### config.mk
export PLATFORM = ihp-sg13g2
export DESIGN_NAME = pipe_ctrl_flat
export DESIGN_NICKNAME = d
export VERILOG_FILES = /design/src/rtl/pipe_ctrl_if.sv /design/src/rtl/pipe_ctrl.sv /design/src/flat_wrapper.sv
export SDC_FILE = /design/constraint.sdc
export NUM_CORES = 1
export LEC_CHECK = 0
export ABC_AREA = 1
export ABC_CLOCK_PERIOD_IN_PS = 2000
export BUFFER_PORTS_ARGS = -buffer_cell sg13g2_buf_2
export CORE_MARGIN = 20
export CORE_UTILIZATION = 54
export DETAILED_ROUTE_END_ITERATION = 16
export GPL_ROUTABILITY_DRIVEN = 0
export PLACE_DENSITY = 0.79
export SYNTH_ARGS = -nofsm -noshare
export SYNTH_HDL_FRONTEND = slang
export SYNTH_SLANG_ARGS = --single-unit
### constraint.sdc
create_clock -name clk -period 2 [get_ports clk]
set_clock_uncertainty 0.2 [all_clocks]
set_input_delay 0.3 -clock clk [delete_from_list [all_inputs] [get_ports clk]]
set_output_delay 0.3 -clock clk [all_outputs]
set_load 0.01 [all_outputs]
### src/rtl/pipe_ctrl_if.sv
// Control bundle between the pipeline controller and the if/id/ex datapath.
// master = controller side, slave = datapath side.
interface pipe_ctrl_if #(
    parameter int CNT_W = 16
);
    logic             jump_en_i;
    logic [31:0]      jump_addr_i;
    logic             hold_req_i;
    logic [4:0]       id_rs1_addr_i;
    logic [4:0]       id_rs2_addr_i;
    logic [4:0]       ex_rd_addr_i;
    logic             ex_reg_wen_i;
    logic             jump_en_o;
    logic [31:0]      jump_addr_o;
    logic             hold_pc_o;
    logic             hold_if_id_o;
    logic             hold_id_ex_o;
    logic             flush_if_id_o;
    logic             flush_id_ex_o;
    logic [CNT_W-1:0] flush_cnt_o;
    logic [CNT_W-1:0] stall_cnt_o;

    modport master (
        input  jump_en_i, jump_addr_i, hold_req_i, id_rs1_addr_i, id_rs2_addr_i,
               ex_rd_addr_i, ex_reg_wen_i,
        output jump_en_o, jump_addr_o, hold_pc_o, hold_if_id_o, hold_id_ex_o,
               flush_if_id_o, flush_id_ex_o, flush_cnt_o, stall_cnt_o
    );

    modport slave (
        output jump_en_i, jump_addr_i, hold_req_i, id_rs1_addr_i, id_rs2_addr_i,
               ex_rd_addr_i, ex_reg_wen_i,
        input  jump_en_o, jump_addr_o, hold_pc_o, hold_if_id_o, hold_id_ex_o,
               flush_if_id_o, flush_id_ex_o, flush_cnt_o, stall_cnt_o
    );
endinterface

### src/rtl/pipe_ctrl.sv
// Pipeline hold/flush sequencer: redirect, external hold and RAW-hazard bubbles.
// Outputs are combinational (same cycle); external hold freezes the whole front end.
module pipe_ctrl #(
    parameter int STALL_CYCLES = 1,
    parameter int CNT_W        = 16
) (
    input  logic        clk,
    input  logic        rst,
    pipe_ctrl_if.master bus
);
    localparam logic [1:0] RUN   = 2'd0;
    localparam logic [1:0] STALL = 2'd1;
    localparam logic [1:0] HOLD  = 2'd2;
    localparam logic [1:0] JPEND = 2'd3;
    localparam logic [3:0] STALL_INIT = 4'(STALL_CYCLES - 1);

    logic [1:0]       state, state_n;
    logic [3:0]       cnt, cnt_n;
    logic             pend_vld, pend_vld_n;
    logic [31:0]      pend_addr, pend_addr_n;
    logic             ret_stall, ret_stall_n;
    logic [CNT_W-1:0] flush_cnt, stall_cnt;

    logic        hazard;
    logic        jump_c, hold_pc_c, hold_if_id_c, hold_id_ex_c;
    logic        flush_if_id_c, flush_id_ex_c, bubble_c;
    logic [31:0] addr_c;

    assign hazard = bus.ex_reg_wen_i && (bus.ex_rd_addr_i != 5'd0) &&
                    ((bus.ex_rd_addr_i == bus.id_rs1_addr_i) ||
                     (bus.ex_rd_addr_i == bus.id_rs2_addr_i));

    always_comb begin
        state_n       = state;
        cnt_n         = cnt;
        pend_vld_n    = pend_vld;
        pend_addr_n   = pend_addr;
        ret_stall_n   = ret_stall;
        jump_c        = 1'b0;
        addr_c        = 32'd0;
        hold_pc_c     = 1'b0;
        hold_if_id_c  = 1'b0;
        hold_id_ex_c  = 1'b0;
        flush_if_id_c = 1'b0;
        flush_id_ex_c = 1'b0;
        bubble_c      = 1'b0;
        case (state)
            RUN, STALL: begin
                if (bus.hold_req_i) begin
                    hold_pc_c    = 1'b1;
                    hold_if_id_c = 1'b1;
                    hold_id_ex_c = 1'b1;
                    if (bus.jump_en_i) begin
                        pend_vld_n  = 1'b1;
                        pend_addr_n = bus.jump_addr_i;
                    end
                    ret_stall_n = (state == STALL);
                    state_n     = HOLD;
                end else if (bus.jump_en_i) begin
                    jump_c        = 1'b1;
                    addr_c        = bus.jump_addr_i;
                    flush_if_id_c = 1'b1;
                    flush_id_ex_c = 1'b1;
                    cnt_n         = 4'd0;
                    state_n       = RUN;
                end else if ((state == STALL) || hazard) begin
                    bubble_c      = 1'b1;
                    hold_pc_c     = 1'b1;
                    hold_if_id_c  = 1'b1;
                    flush_id_ex_c = 1'b1;
                    if (state == RUN) begin
                        if (STALL_CYCLES > 1) begin
                            cnt_n   = STALL_INIT;
                            state_n = STALL;
                        end
                    end else begin
                        cnt_n = cnt - 4'd1;
                        if (cnt == 4'd1) state_n = RUN;
                    end
                end
            end
            HOLD: begin
                hold_pc_c    = 1'b1;
                hold_if_id_c = 1'b1;
                hold_id_ex_c = 1'b1;
                // Latest redirect wins, including one arriving in the exit cycle.
                if (bus.jump_en_i) begin
                    pend_vld_n  = 1'b1;
                    pend_addr_n = bus.jump_addr_i;
                end
                if (!bus.hold_req_i) begin
                    ret_stall_n = 1'b0;
                    if (pend_vld || bus.jump_en_i) state_n = JPEND;
                    else if (ret_stall)            state_n = STALL;
                    else                           state_n = RUN;
                end
            end
            JPEND: begin
                jump_c        = 1'b1;
                addr_c        = pend_addr;
                flush_if_id_c = 1'b1;
                flush_id_ex_c = 1'b1;
                pend_vld_n    = 1'b0;
                ret_stall_n   = 1'b0;
                cnt_n         = 4'd0;
                state_n       = RUN;
            end
            default: state_n = RUN;
        endcase
    end

    always_ff @(posedge clk) begin
        if (rst) begin
            state     <= RUN;
            cnt       <= 4'd0;
            pend_vld  <= 1'b0;
            pend_addr <= 32'd0;
            ret_stall <= 1'b0;
            flush_cnt <= '0;
            stall_cnt <= '0;
        end else begin
            state     <= state_n;
            cnt       <= cnt_n;
            pend_vld  <= pend_vld_n;
            pend_addr <= pend_addr_n;
            ret_stall <= ret_stall_n;
            if (jump_c && (flush_cnt != '1))   flush_cnt <= flush_cnt + 1'b1;
            if (bubble_c && (stall_cnt != '1)) stall_cnt <= stall_cnt + 1'b1;
        end
    end

    assign bus.jump_en_o     = !rst && jump_c;
    assign bus.jump_addr_o   = rst ? 32'd0 : addr_c;
    assign bus.hold_pc_o     = !rst && hold_pc_c;
    assign bus.hold_if_id_o  = !rst && hold_if_id_c;
    assign bus.hold_id_ex_o  = !rst && hold_id_ex_c;
    assign bus.flush_if_id_o = !rst && flush_if_id_c;
    assign bus.flush_id_ex_o = !rst && flush_id_ex_c;
    assign bus.flush_cnt_o   = flush_cnt;
    assign bus.stall_cnt_o   = stall_cnt;
endmodule

### src/flat_wrapper.sv
// flat-port wrapper written by rule: the top's interface ports become plain ports
module pipe_ctrl_flat 
#(
    parameter int STALL_CYCLES = 1,
    parameter int CNT_W        = 16
)
  (clk, rst, bus_jump_en_i, bus_jump_addr_i, bus_hold_req_i, bus_id_rs1_addr_i, bus_id_rs2_addr_i, bus_ex_rd_addr_i, bus_ex_reg_wen_i, bus_jump_en_o, bus_jump_addr_o, bus_hold_pc_o, bus_hold_if_id_o, bus_hold_id_ex_o, bus_flush_if_id_o, bus_flush_id_ex_o, bus_flush_cnt_o, bus_stall_cnt_o);
  pipe_ctrl_if #(.CNT_W(CNT_W)) bus_i ();
  input  logic clk;
  input  logic rst;
  input wire logic [$bits(bus_i.jump_en_i)-1:0] bus_jump_en_i;
  input wire logic [$bits(bus_i.jump_addr_i)-1:0] bus_jump_addr_i;
  input wire logic [$bits(bus_i.hold_req_i)-1:0] bus_hold_req_i;
  input wire logic [$bits(bus_i.id_rs1_addr_i)-1:0] bus_id_rs1_addr_i;
  input wire logic [$bits(bus_i.id_rs2_addr_i)-1:0] bus_id_rs2_addr_i;
  input wire logic [$bits(bus_i.ex_rd_addr_i)-1:0] bus_ex_rd_addr_i;
  input wire logic [$bits(bus_i.ex_reg_wen_i)-1:0] bus_ex_reg_wen_i;
  output wire logic [$bits(bus_i.jump_en_o)-1:0] bus_jump_en_o;
  output wire logic [$bits(bus_i.jump_addr_o)-1:0] bus_jump_addr_o;
  output wire logic [$bits(bus_i.hold_pc_o)-1:0] bus_hold_pc_o;
  output wire logic [$bits(bus_i.hold_if_id_o)-1:0] bus_hold_if_id_o;
  output wire logic [$bits(bus_i.hold_id_ex_o)-1:0] bus_hold_id_ex_o;
  output wire logic [$bits(bus_i.flush_if_id_o)-1:0] bus_flush_if_id_o;
  output wire logic [$bits(bus_i.flush_id_ex_o)-1:0] bus_flush_id_ex_o;
  output wire logic [$bits(bus_i.flush_cnt_o)-1:0] bus_flush_cnt_o;
  output wire logic [$bits(bus_i.stall_cnt_o)-1:0] bus_stall_cnt_o;
  assign bus_i.jump_en_i = bus_jump_en_i;
  assign bus_i.jump_addr_i = bus_jump_addr_i;
  assign bus_i.hold_req_i = bus_hold_req_i;
  assign bus_i.id_rs1_addr_i = bus_id_rs1_addr_i;
  assign bus_i.id_rs2_addr_i = bus_id_rs2_addr_i;
  assign bus_i.ex_rd_addr_i = bus_ex_rd_addr_i;
  assign bus_i.ex_reg_wen_i = bus_ex_reg_wen_i;
  assign bus_jump_en_o = bus_i.jump_en_o;
  assign bus_jump_addr_o = bus_i.jump_addr_o;
  assign bus_hold_pc_o = bus_i.hold_pc_o;
  assign bus_hold_if_id_o = bus_i.hold_if_id_o;
  assign bus_hold_id_ex_o = bus_i.hold_id_ex_o;
  assign bus_flush_if_id_o = bus_i.flush_if_id_o;
  assign bus_flush_id_ex_o = bus_i.flush_id_ex_o;
  assign bus_flush_cnt_o = bus_i.flush_cnt_o;
  assign bus_stall_cnt_o = bus_i.stall_cnt_o;
  pipe_ctrl #(.STALL_CYCLES(STALL_CYCLES), .CNT_W(CNT_W)) u_core (.clk(clk), .rst(rst), .bus(bus_i));
endmodule
==> results of run 1 <==
-- registers in the layout (all words and copies together), names as in the netlist --
name / cells
u_core.pend_vld: 1
u_core.state: 2
u_core.bus.flush_cnt_o: 16
u_core.ret_stall: 1
u_core.pend_addr: 32
u_core.cnt: 4
u_core.bus.stall_cnt_o: 16
-- per-layer routing --
metal / share of wire (%) / routed length [um] / track usage (%) / up-vias
Metal1: - / - / - / 2323
Metal3: 38 / 6720 / 12.6 / 132
Metal4: 3.1 / 552 / 0.106 / 0
Metal5: 0 / 0 / 0 / -
Metal2: 59 / 10300 / 26.0 / 1939
-- area by class of cell --
class                           instances  area share, %
Multi-Input combinational cell        369           33.7
Clock inverter                          8          0.412
Clock buffer                           17           3.71
Tie cell                               72           4.95
Sequential cell                        72           33.4
Timing Repair Buffer                  224           20.5
Inverter                               60           3.28
-- timing repair --
item,in CTS,in global routing
endpoints found under the hold margin,32,0
hold buffers,32,0
pin swaps,0,5
resized for setup,2,11
setup buffers,0,7
setup endpoints to repair,11,42
-- cell families (layout without fill, tap and decap cells) --
logic type	count (synthesis)	after routing	synth area share [%]
AND/OR/NAND/NOR	211	211	23.9
AO/OA/AOI/OAI	125	125	15.4
buffers and inverters	94	309	9.09
flip-flops	72	72	45.3
XOR/XNOR	33	33	6.15
other	1	72	0.0933
-- cells in the final DEF (no fill, tap or decap), types with 2 or more instances in the layout --
master	n
sg13g2_a21oi_1	50
sg13g2_a22oi_1	32
sg13g2_buf_1	62
sg13g2_buf_2	129
sg13g2_buf_8	17
sg13g2_dfrbpq_1	70
sg13g2_dfrbpq_2	2
sg13g2_dlygate4sd3_1	32
sg13g2_inv_1	65
sg13g2_nand2_1	42
sg13g2_nand2_2	12
sg13g2_nand2b_1	5
sg13g2_nand3_1	42
sg13g2_nand4_1	7
sg13g2_nor2_1	58
sg13g2_nor2_2	32
sg13g2_nor3_2	6
sg13g2_o21ai_1	41
sg13g2_tiehi	72
sg13g2_xnor2_1	28
sg13g2_xor2_1	5
-- metrics by stage --
| step | worst slack, ns | util (%) | TNS (ns) |
|---|---|---|---|
| 2_1_floorplan | 0.127 | - | 0 |
| 3_3_place_gp | 0.153 | 68.0 | 0 |
| 3_5_place_dp | 0.0862 | 68.0 | 0 |
| 4_1_cts | 0.0200 | 74.9 | 0 |
| 5_1_grt | -0.0277 | 75.4 | -0.197 |
| 6_report | 0.109 | 75.4 | 0 |
-- path summary, 6_finish.rpt --
check                                                             from                                      to  slack [ns]  depth (start not counted)
worst max-delay path                      u_core.state[1]$_SDFFE_PP0P_                     bus_jump_addr_o[27]        0.11                          8
worst min-delay path                               bus_jump_addr_i[19]       u_core.pend_addr[19]$_SDFFE_PP0P_        0.02                          3
worst max register to register  u_core.bus.flush_cnt_o[2]$_SDFFE_PP0P_  u_core.bus.flush_cnt_o[7]$_SDFFE_PP0P_        0.15                         12
worst min register to register        u_core.pend_addr[7]$_SDFFE_PP0P_        u_core.pend_addr[7]$_SDFFE_PP0P_        0.09                          2
-- power breakdown --
part	switching, mW	total [mW]	internal [mW]
clock network	0.399	1.01	0.614
logic	0.225	0.406	0.181
registers	0.0418	2.10	2.06
-- tightest hold or removal path, cell delays in order --
cell	delay [ns]
sg13g2_buf_2	0.06
sg13g2_o21ai_1	0.11
sg13g2_a21oi_1	0.04
==> flow_results.org, run 1 <==
** Final layout
- The finished layout holds about 800 standard cells, fillers aside.
- Share of cells above drive strength 1 :: about a quarter
- The finished cells cover 10,600 sq um.
- For this run, the post-layout net count is 868.
- Diode count :: 0
- Total of fill cells in the finished design :: 645
- Total area of multi-input combinational cells :: about 3600 sq um
- Register area :: 3530 sq um
- The area growth from synthesis to layout is 35.7%.

** Timing
- The number of failing hold endpoints at the final stage was 0.
- Setup violations remaining at the end of the flow were counted as 0.
- Based on the critical path, the design can be clocked at up to 529 MHz.
- Final hold analysis gives a worst-case slack of 0.0154 ns.
- Setup repair after global routing could not meet its margin everywhere.
- After layout, the minimum clock period comes to 1.89 ns.
- Measured against its own limit, the worst slew margin works out to 90.4%.
- Fraction of the cycle the final worst path needs :: 94.6%
- The number of pins exceeding their max-slew limit in the final report is 0.
- For the pin with the worst max-slew slack, the measured transition is approximately 0.24 ns.
- Number of max-fanout violations in the final report :: 1

** Floorplanning
- Number of tap instances :: 0
- Measured along the x axis, the die boundary spans 160 um.
- 122 I/O pins were placed.
- FP Rows :: 31
- The floorplan step defined a die boundary enclosing 25,600 sq um.
- Area inside the core boundary :: approximately 14,000 sq um
- Starting Density :: 55.6%
- Measured along the y axis, the die boundary spans 160 um.

** Route
- Drc violations :: 0
- Dividing the detail-routed wire length by the instance count gives 21.4 um.
- The first routing iteration left 292 violations.
- The count of nets left with antenna violations once routing finished came out at 0.
- Via density per instance :: ~5.3
- Routed vias :: 4,394
- Router iterations before antenna repair :: 4
- Wires add up to around 18 mm.

** Place
- Cell count after placement :: between 700 and 800
- After detailed placement, the total cell area comes to 9520 sq um.
- Count of buffers inserted at the top-level ports :: 121
- After legalization and detailed placement, the total HPWL measured 13.4 mm.

** Pwr
- LEAKAGE :: 279 nW
- After layout, the design draws a total of 3.52 mW.
- Dividing total power by cell area gives a power density of 333 nW/um^2.
- Peak supply drop :: 7420 uV

** GRT
- Number of global-route vias before repair :: ~4,200
- Global-route total usage across every layer :: under 10%
- Initial antenna violation count :: 0
- Global-route wire length before repair :: 27.4 mm
- Largest net degree at the start of global routing :: 17
- Summed over all layers, the global routing overflow is 0.

** Synthesis
- Number of standard cells after synthesis :: 536
- The netlist uses 32 different library cells.
- Synth Warn # :: 1
- The top cell type by area accounts for 45.3% of the synthesized area.
- Proportion of synthesized chip area in sequential cells :: 45.3%
- Dividing the synthesized area by the synthesized cell count gives 14.5 sq um.
- The synthesized design spends more area on one cell type than any other, namely sg13g2_dfrbpq_1.
- Area of the mapped netlist :: 7780 sq um
- In the synthesized netlist the dominant register cell turns out to be sg13g2_dfrbpq_1.
- Ranked by instance count, the synthesized netlist is headed by 72 x sg13g2_dfrbpq_1, 62 x sg13g2_nor2_1, 58 x sg13g2_inv_1.
- Top cells by area in the synthesized netlist :: sg13g2_dfrbpq_1 45%, sg13g2_a21oi_1 5.8%, sg13g2_nor2_1 5.8%
- Number of storage elements in the synthesis netlist :: between 70 and 80
- Among all cell types in the netlist, the one instantiated most often is sg13g2_dfrbpq_1.

** Min path
- In this run the worst hold path is classified as input port to flip-flop.

** Setup path
- The worst setup path is captured at an output port.
- CP Class :: flip-flop to output port
- Along the worst path, the maximum fanout reaches 8.
- Delay of the slowest cell on the worst path :: approximately 0.23 ns
- Data on the critical path is required at its endpoint by 1.50 ns.
- The worst setup path is launched from a flip-flop.
- Together, buffers and inverters on the worst path number 4.
- Signal arrival time at the worst endpoint :: around 1.4 ns
- In this design, the largest share of critical-path delay is due to buffers and inverters.
- The largest individual stage delay along the critical path comes from the cell sg13g2_dfrbpq_1.
- Cell chain of the critical path :: nor2_2 > inv_1 > nor2_2 > buf_1 > buf_2 > a22oi_1 > nor2_1 > buf_2

** Outcome
- Failing checks :: max-fanout violations
- Result of the run :: complete, but fails checks

** Clock tree
- Worst skew pair latency :: 0.33 ns
- TritonCTS Buffers :: 17
- Clock tree from TritonCTS :: done
- Counting every sink on the clock net gives 72.
- CTS built an H-tree with a depth of 4.
- Clock-pin slew was measured on the worst setup and hold paths at 0.03 ns.
- Root buffer cell :: sg13g2_buf_4
- Bufs on Longest Clock Path :: 2

** Flow run
- Across the run, the number of max-cap violations was 0.
(Power assumes the default switching activity.)
==> run 2: changes to the inputs <==
==> constraint.sdc (replaced) <==
create_clock -name clk -period 2 [get_ports clk]
set_clock_uncertainty 0.2 [all_clocks]
set_input_delay 0.4 -clock clk [delete_from_list [all_inputs] [get_ports clk]]
set_output_delay 0.4 -clock clk [all_outputs]
set_load 0.01 [all_outputs]
==> flow_results.org, run 2 (synthesized netlist as in run 1, its figures left out) <==
** Setup path
- Of all nets on the critical path, the largest fanout is 8.
- The most critical setup path has its startpoint at u_core.state[1]$_SDFFE_PP0P_.
- Delay of the slowest cell on the worst path :: between 0.2 and 0.25 ns
- On the critical path, the stage with the largest delay is an instance of sg13g2_dfrbpq_1.
- For flop-to-flop paths, the worst setup slack is around 0.1 ns.
- Signal arrival time at the worst endpoint :: about 1.3 ns
- The kind of cell with the highest combined delay along the critical path is buffers and inverters.
- Endpoint class of the critical path :: output port
- Required time of the critical path :: 1.40 ns
- Worst Path Buf+Inv :: 4
- Sort of element at the start of the critical path :: flip-flop
- Reg2reg start :: u_core.bus.flush_cnt_o[2]$_SDFFE_PP0P_
- CP Class :: flip-flop to output port
- The worst register-to-register path has a depth of 11.
- Cell chain of the critical path :: nor2_1 > inv_1 > nor2_2 > buf_2 > buf_2 > a22oi_1 > nor2_1 > buf_2
- By instance count, the cell type seen most on the critical path is sg13g2_buf_2.
- Capturing point of the worst reg2reg path :: u_core.bus.flush_cnt_o[13]$_SDFFE_PP0P_

** Clock tree
- H-tree depth :: 4
- Counting every sink on the clock net gives 72.
- Clock tree from TritonCTS :: done
- The root buffer cell chosen for the clock tree is sg13g2_buf_4.
- Bufs on Longest Clock Path :: 2
- Worst skew pair latency :: 0.33 ns
- Clock-pin slew was measured on the worst setup and hold paths at ~0.03 ns.
- Hold buffer count at CTS :: 0
- TritonCTS Buffers :: 17

** Min path
- WHS Endpoint :: u_core.pend_addr[28]$_SDFFE_PP0P_
- The min-delay analysis places its worst path in the category input port to flip-flop.
- Worst hold start :: bus_jump_addr_i[28]
- Number of instances on the worst hold path :: 3

** GRT
- Number of global-route vias before repair :: 4,304
- The first global-routing pass estimated between 20 and 30 mm of wire.
- The initial antenna violation count was 0.
- Entering global routing, the biggest net connects 17 pins.
- Global-route total usage across every layer :: 9.13%
- After global routing the overflow that remains totals 0.

** Final layout
- Largest register FFs :: 32
- The library cells used most frequently in the layout, excluding fill and tap cells, are 135 x sg13g2_buf_2, 72 x sg13g2_tiehi, 71 x sg13g2_dfrbpq_1.
- Core Util, Final :: about 70%
- Share of cells above drive strength 1 :: 25.8%
- The register with the most flip-flops in the final layout is u_core.pend_addr.
- Leaving out fill and tap cells, the most frequent cell in the layout is sg13g2_buf_2.
- 0 antenna diodes ended up in the layout.
- Relative area change from synthesis to final layout :: 29.1%
- The final layout contains 838 nets.

** Timing
- Number of max-fanout violations in the final report :: 1
- Fraction of the cycle the final worst path needs :: 95.4%
- The number of pins exceeding their max-slew limit in the final report came to 0.
- Static timing analysis puts the maximum clock frequency at 524 MHz.
- Final hold violation count :: 0
- Headroom to the max-slew limit came out at between 90 and 100%.
- Post-route minimum period :: 1.91 ns
- Final setup violation count :: 0
- At the pin with the least slew margin, the transition time is roughly 0.23 ns.
- Final Hold Slack :: 0.0778 ns

** Route
- For this block, the routed nets add up to 17.1 mm of wire.
- Routed vias :: 4,195
- Drc violations :: 0
- For this block, the initial DRC count from the detailed router was roughly 250.
- Router iterations before antenna repair :: 4
- In the routed layout, each cell is associated on average with a via count of 5.30.
- In this run the remaining antenna-violating nets after routing total 0.
- Routed length per instance :: 21.6 um

** Floorplanning
- Horiz. Die Dim :: 160 um
- Number of tap instances :: 0
- Vert. Die Dim :: 160 um
- The floorplan step defined a die boundary enclosing 25,600 sq um.
- During I/O placement, the number of pins put on the boundary was 122.
- FP Rows :: 31
- Area inside the core boundary :: about 14,000 sq um
- Once the floorplan was initialized, standard cells occupied 55.6% of the core.

** Outcome
- The checks that failed: max-fanout violations.
- The run finished, with violations left.

** Flow run
- Number of max-cap violations :: 0

** Pwr
- Peak supply drop :: 16,800 uV
- Dividing total power by cell area gives a power density of 347 nW/um^2.
- Summed over all cells, the static leakage comes to approximately 300 nW.

** Place
- The HPWL after detailed placement is 14.0 mm.
- The count of buffers added on input and output ports is 121.
-- run 2: cell count changes in the layout (fill, tap and decap cells not counted), sizes merged --
cell / before / now
buf: 209 / 211
dlygate4sd3: 32 / 0
-- run 2: through the flow --
stage	TNS, ns	cells	cell area, sq um	setup slack, ns	power [mW]
floorplan	0	607	8300	0.127	2.32
CTS	0	785	9980	0.0289	3.50
global placement	0	760	9540	0.114	2.46
detailed placement	0	760	9540	0.0426	2.48
global route	-0.271	792	10100	-0.0304	3.62
finish	0	792	10100	0.0918	3.48
-- run 2: timing repair --
| item | in CTS | in global routing |
|---|---|---|
| endpoints found under the setup margin | 8 | 36 |
| gates resized for setup | 2 | 9 |
| pin swaps | 0 | 2 |
| setup buffers | 0 | 7 |
| cloned | 0 | 0 |
-- run 2: how the worst max path moves through the flow --
stage                                              to  slack, ns  depth (start not counted)
2_1_floorplan  u_core.bus.stall_cnt_o[9]$_SDFFE_PP0P_       0.13                         12
3_3_place_gp   u_core.bus.stall_cnt_o[1]$_SDFFE_PP0P_       0.11                         13
3_5_place_dp   u_core.bus.stall_cnt_o[7]$_SDFFE_PP0P_       0.04                         13
4_1_cts                           bus_jump_addr_o[26]       0.03                          7
5_1_grt                            bus_jump_addr_o[3]      -0.03                          8
6_report                           bus_jump_addr_o[3]       0.09                          8
-- run 2: layer usage --
metal,wire length [um],part of all wire [%],track usage (%)
Metal3,6700,39,13.2
Metal5,0,0,0
Metal2,9750,57,24.6
Metal4,625,3.7,0.0353
-- run 2: worst register-to-register path, stage by stage (launching register included) --
cell,delay (ns)
sg13g2_dfrbpq_1,0.20
sg13g2_inv_1,0.08
sg13g2_nor3_2,0.13
sg13g2_nand4_1,0.18
sg13g2_nor3_2,0.12
sg13g2_nand4_1,0.19
sg13g2_nor3_2,0.16
sg13g2_nand3_1,0.16
sg13g2_nand2_2,0.11
sg13g2_buf_2,0.12
sg13g2_nand2_1,0.05
sg13g2_a21oi_1,0.08
-- run 2: layout make-up --
type / instances / area, sq um
Sequential cell: 72 / 3530
Fill cell: 698 / 3950
Multi-Input combinational cell: 369 / 3550
Clock inverter: 8 / 43.5
Tie cell: 72 / 523
Timing Repair Buffer: 194 / 1670
Inverter: 60 / 347
Clock buffer: 17 / 392
-- run 2: where the power goes --
group          switching [mW]  internal (mW)
Clock                   0.403          0.614
Sequential             0.0424           2.06
Combinational           0.218          0.149
Total                   0.663           2.82
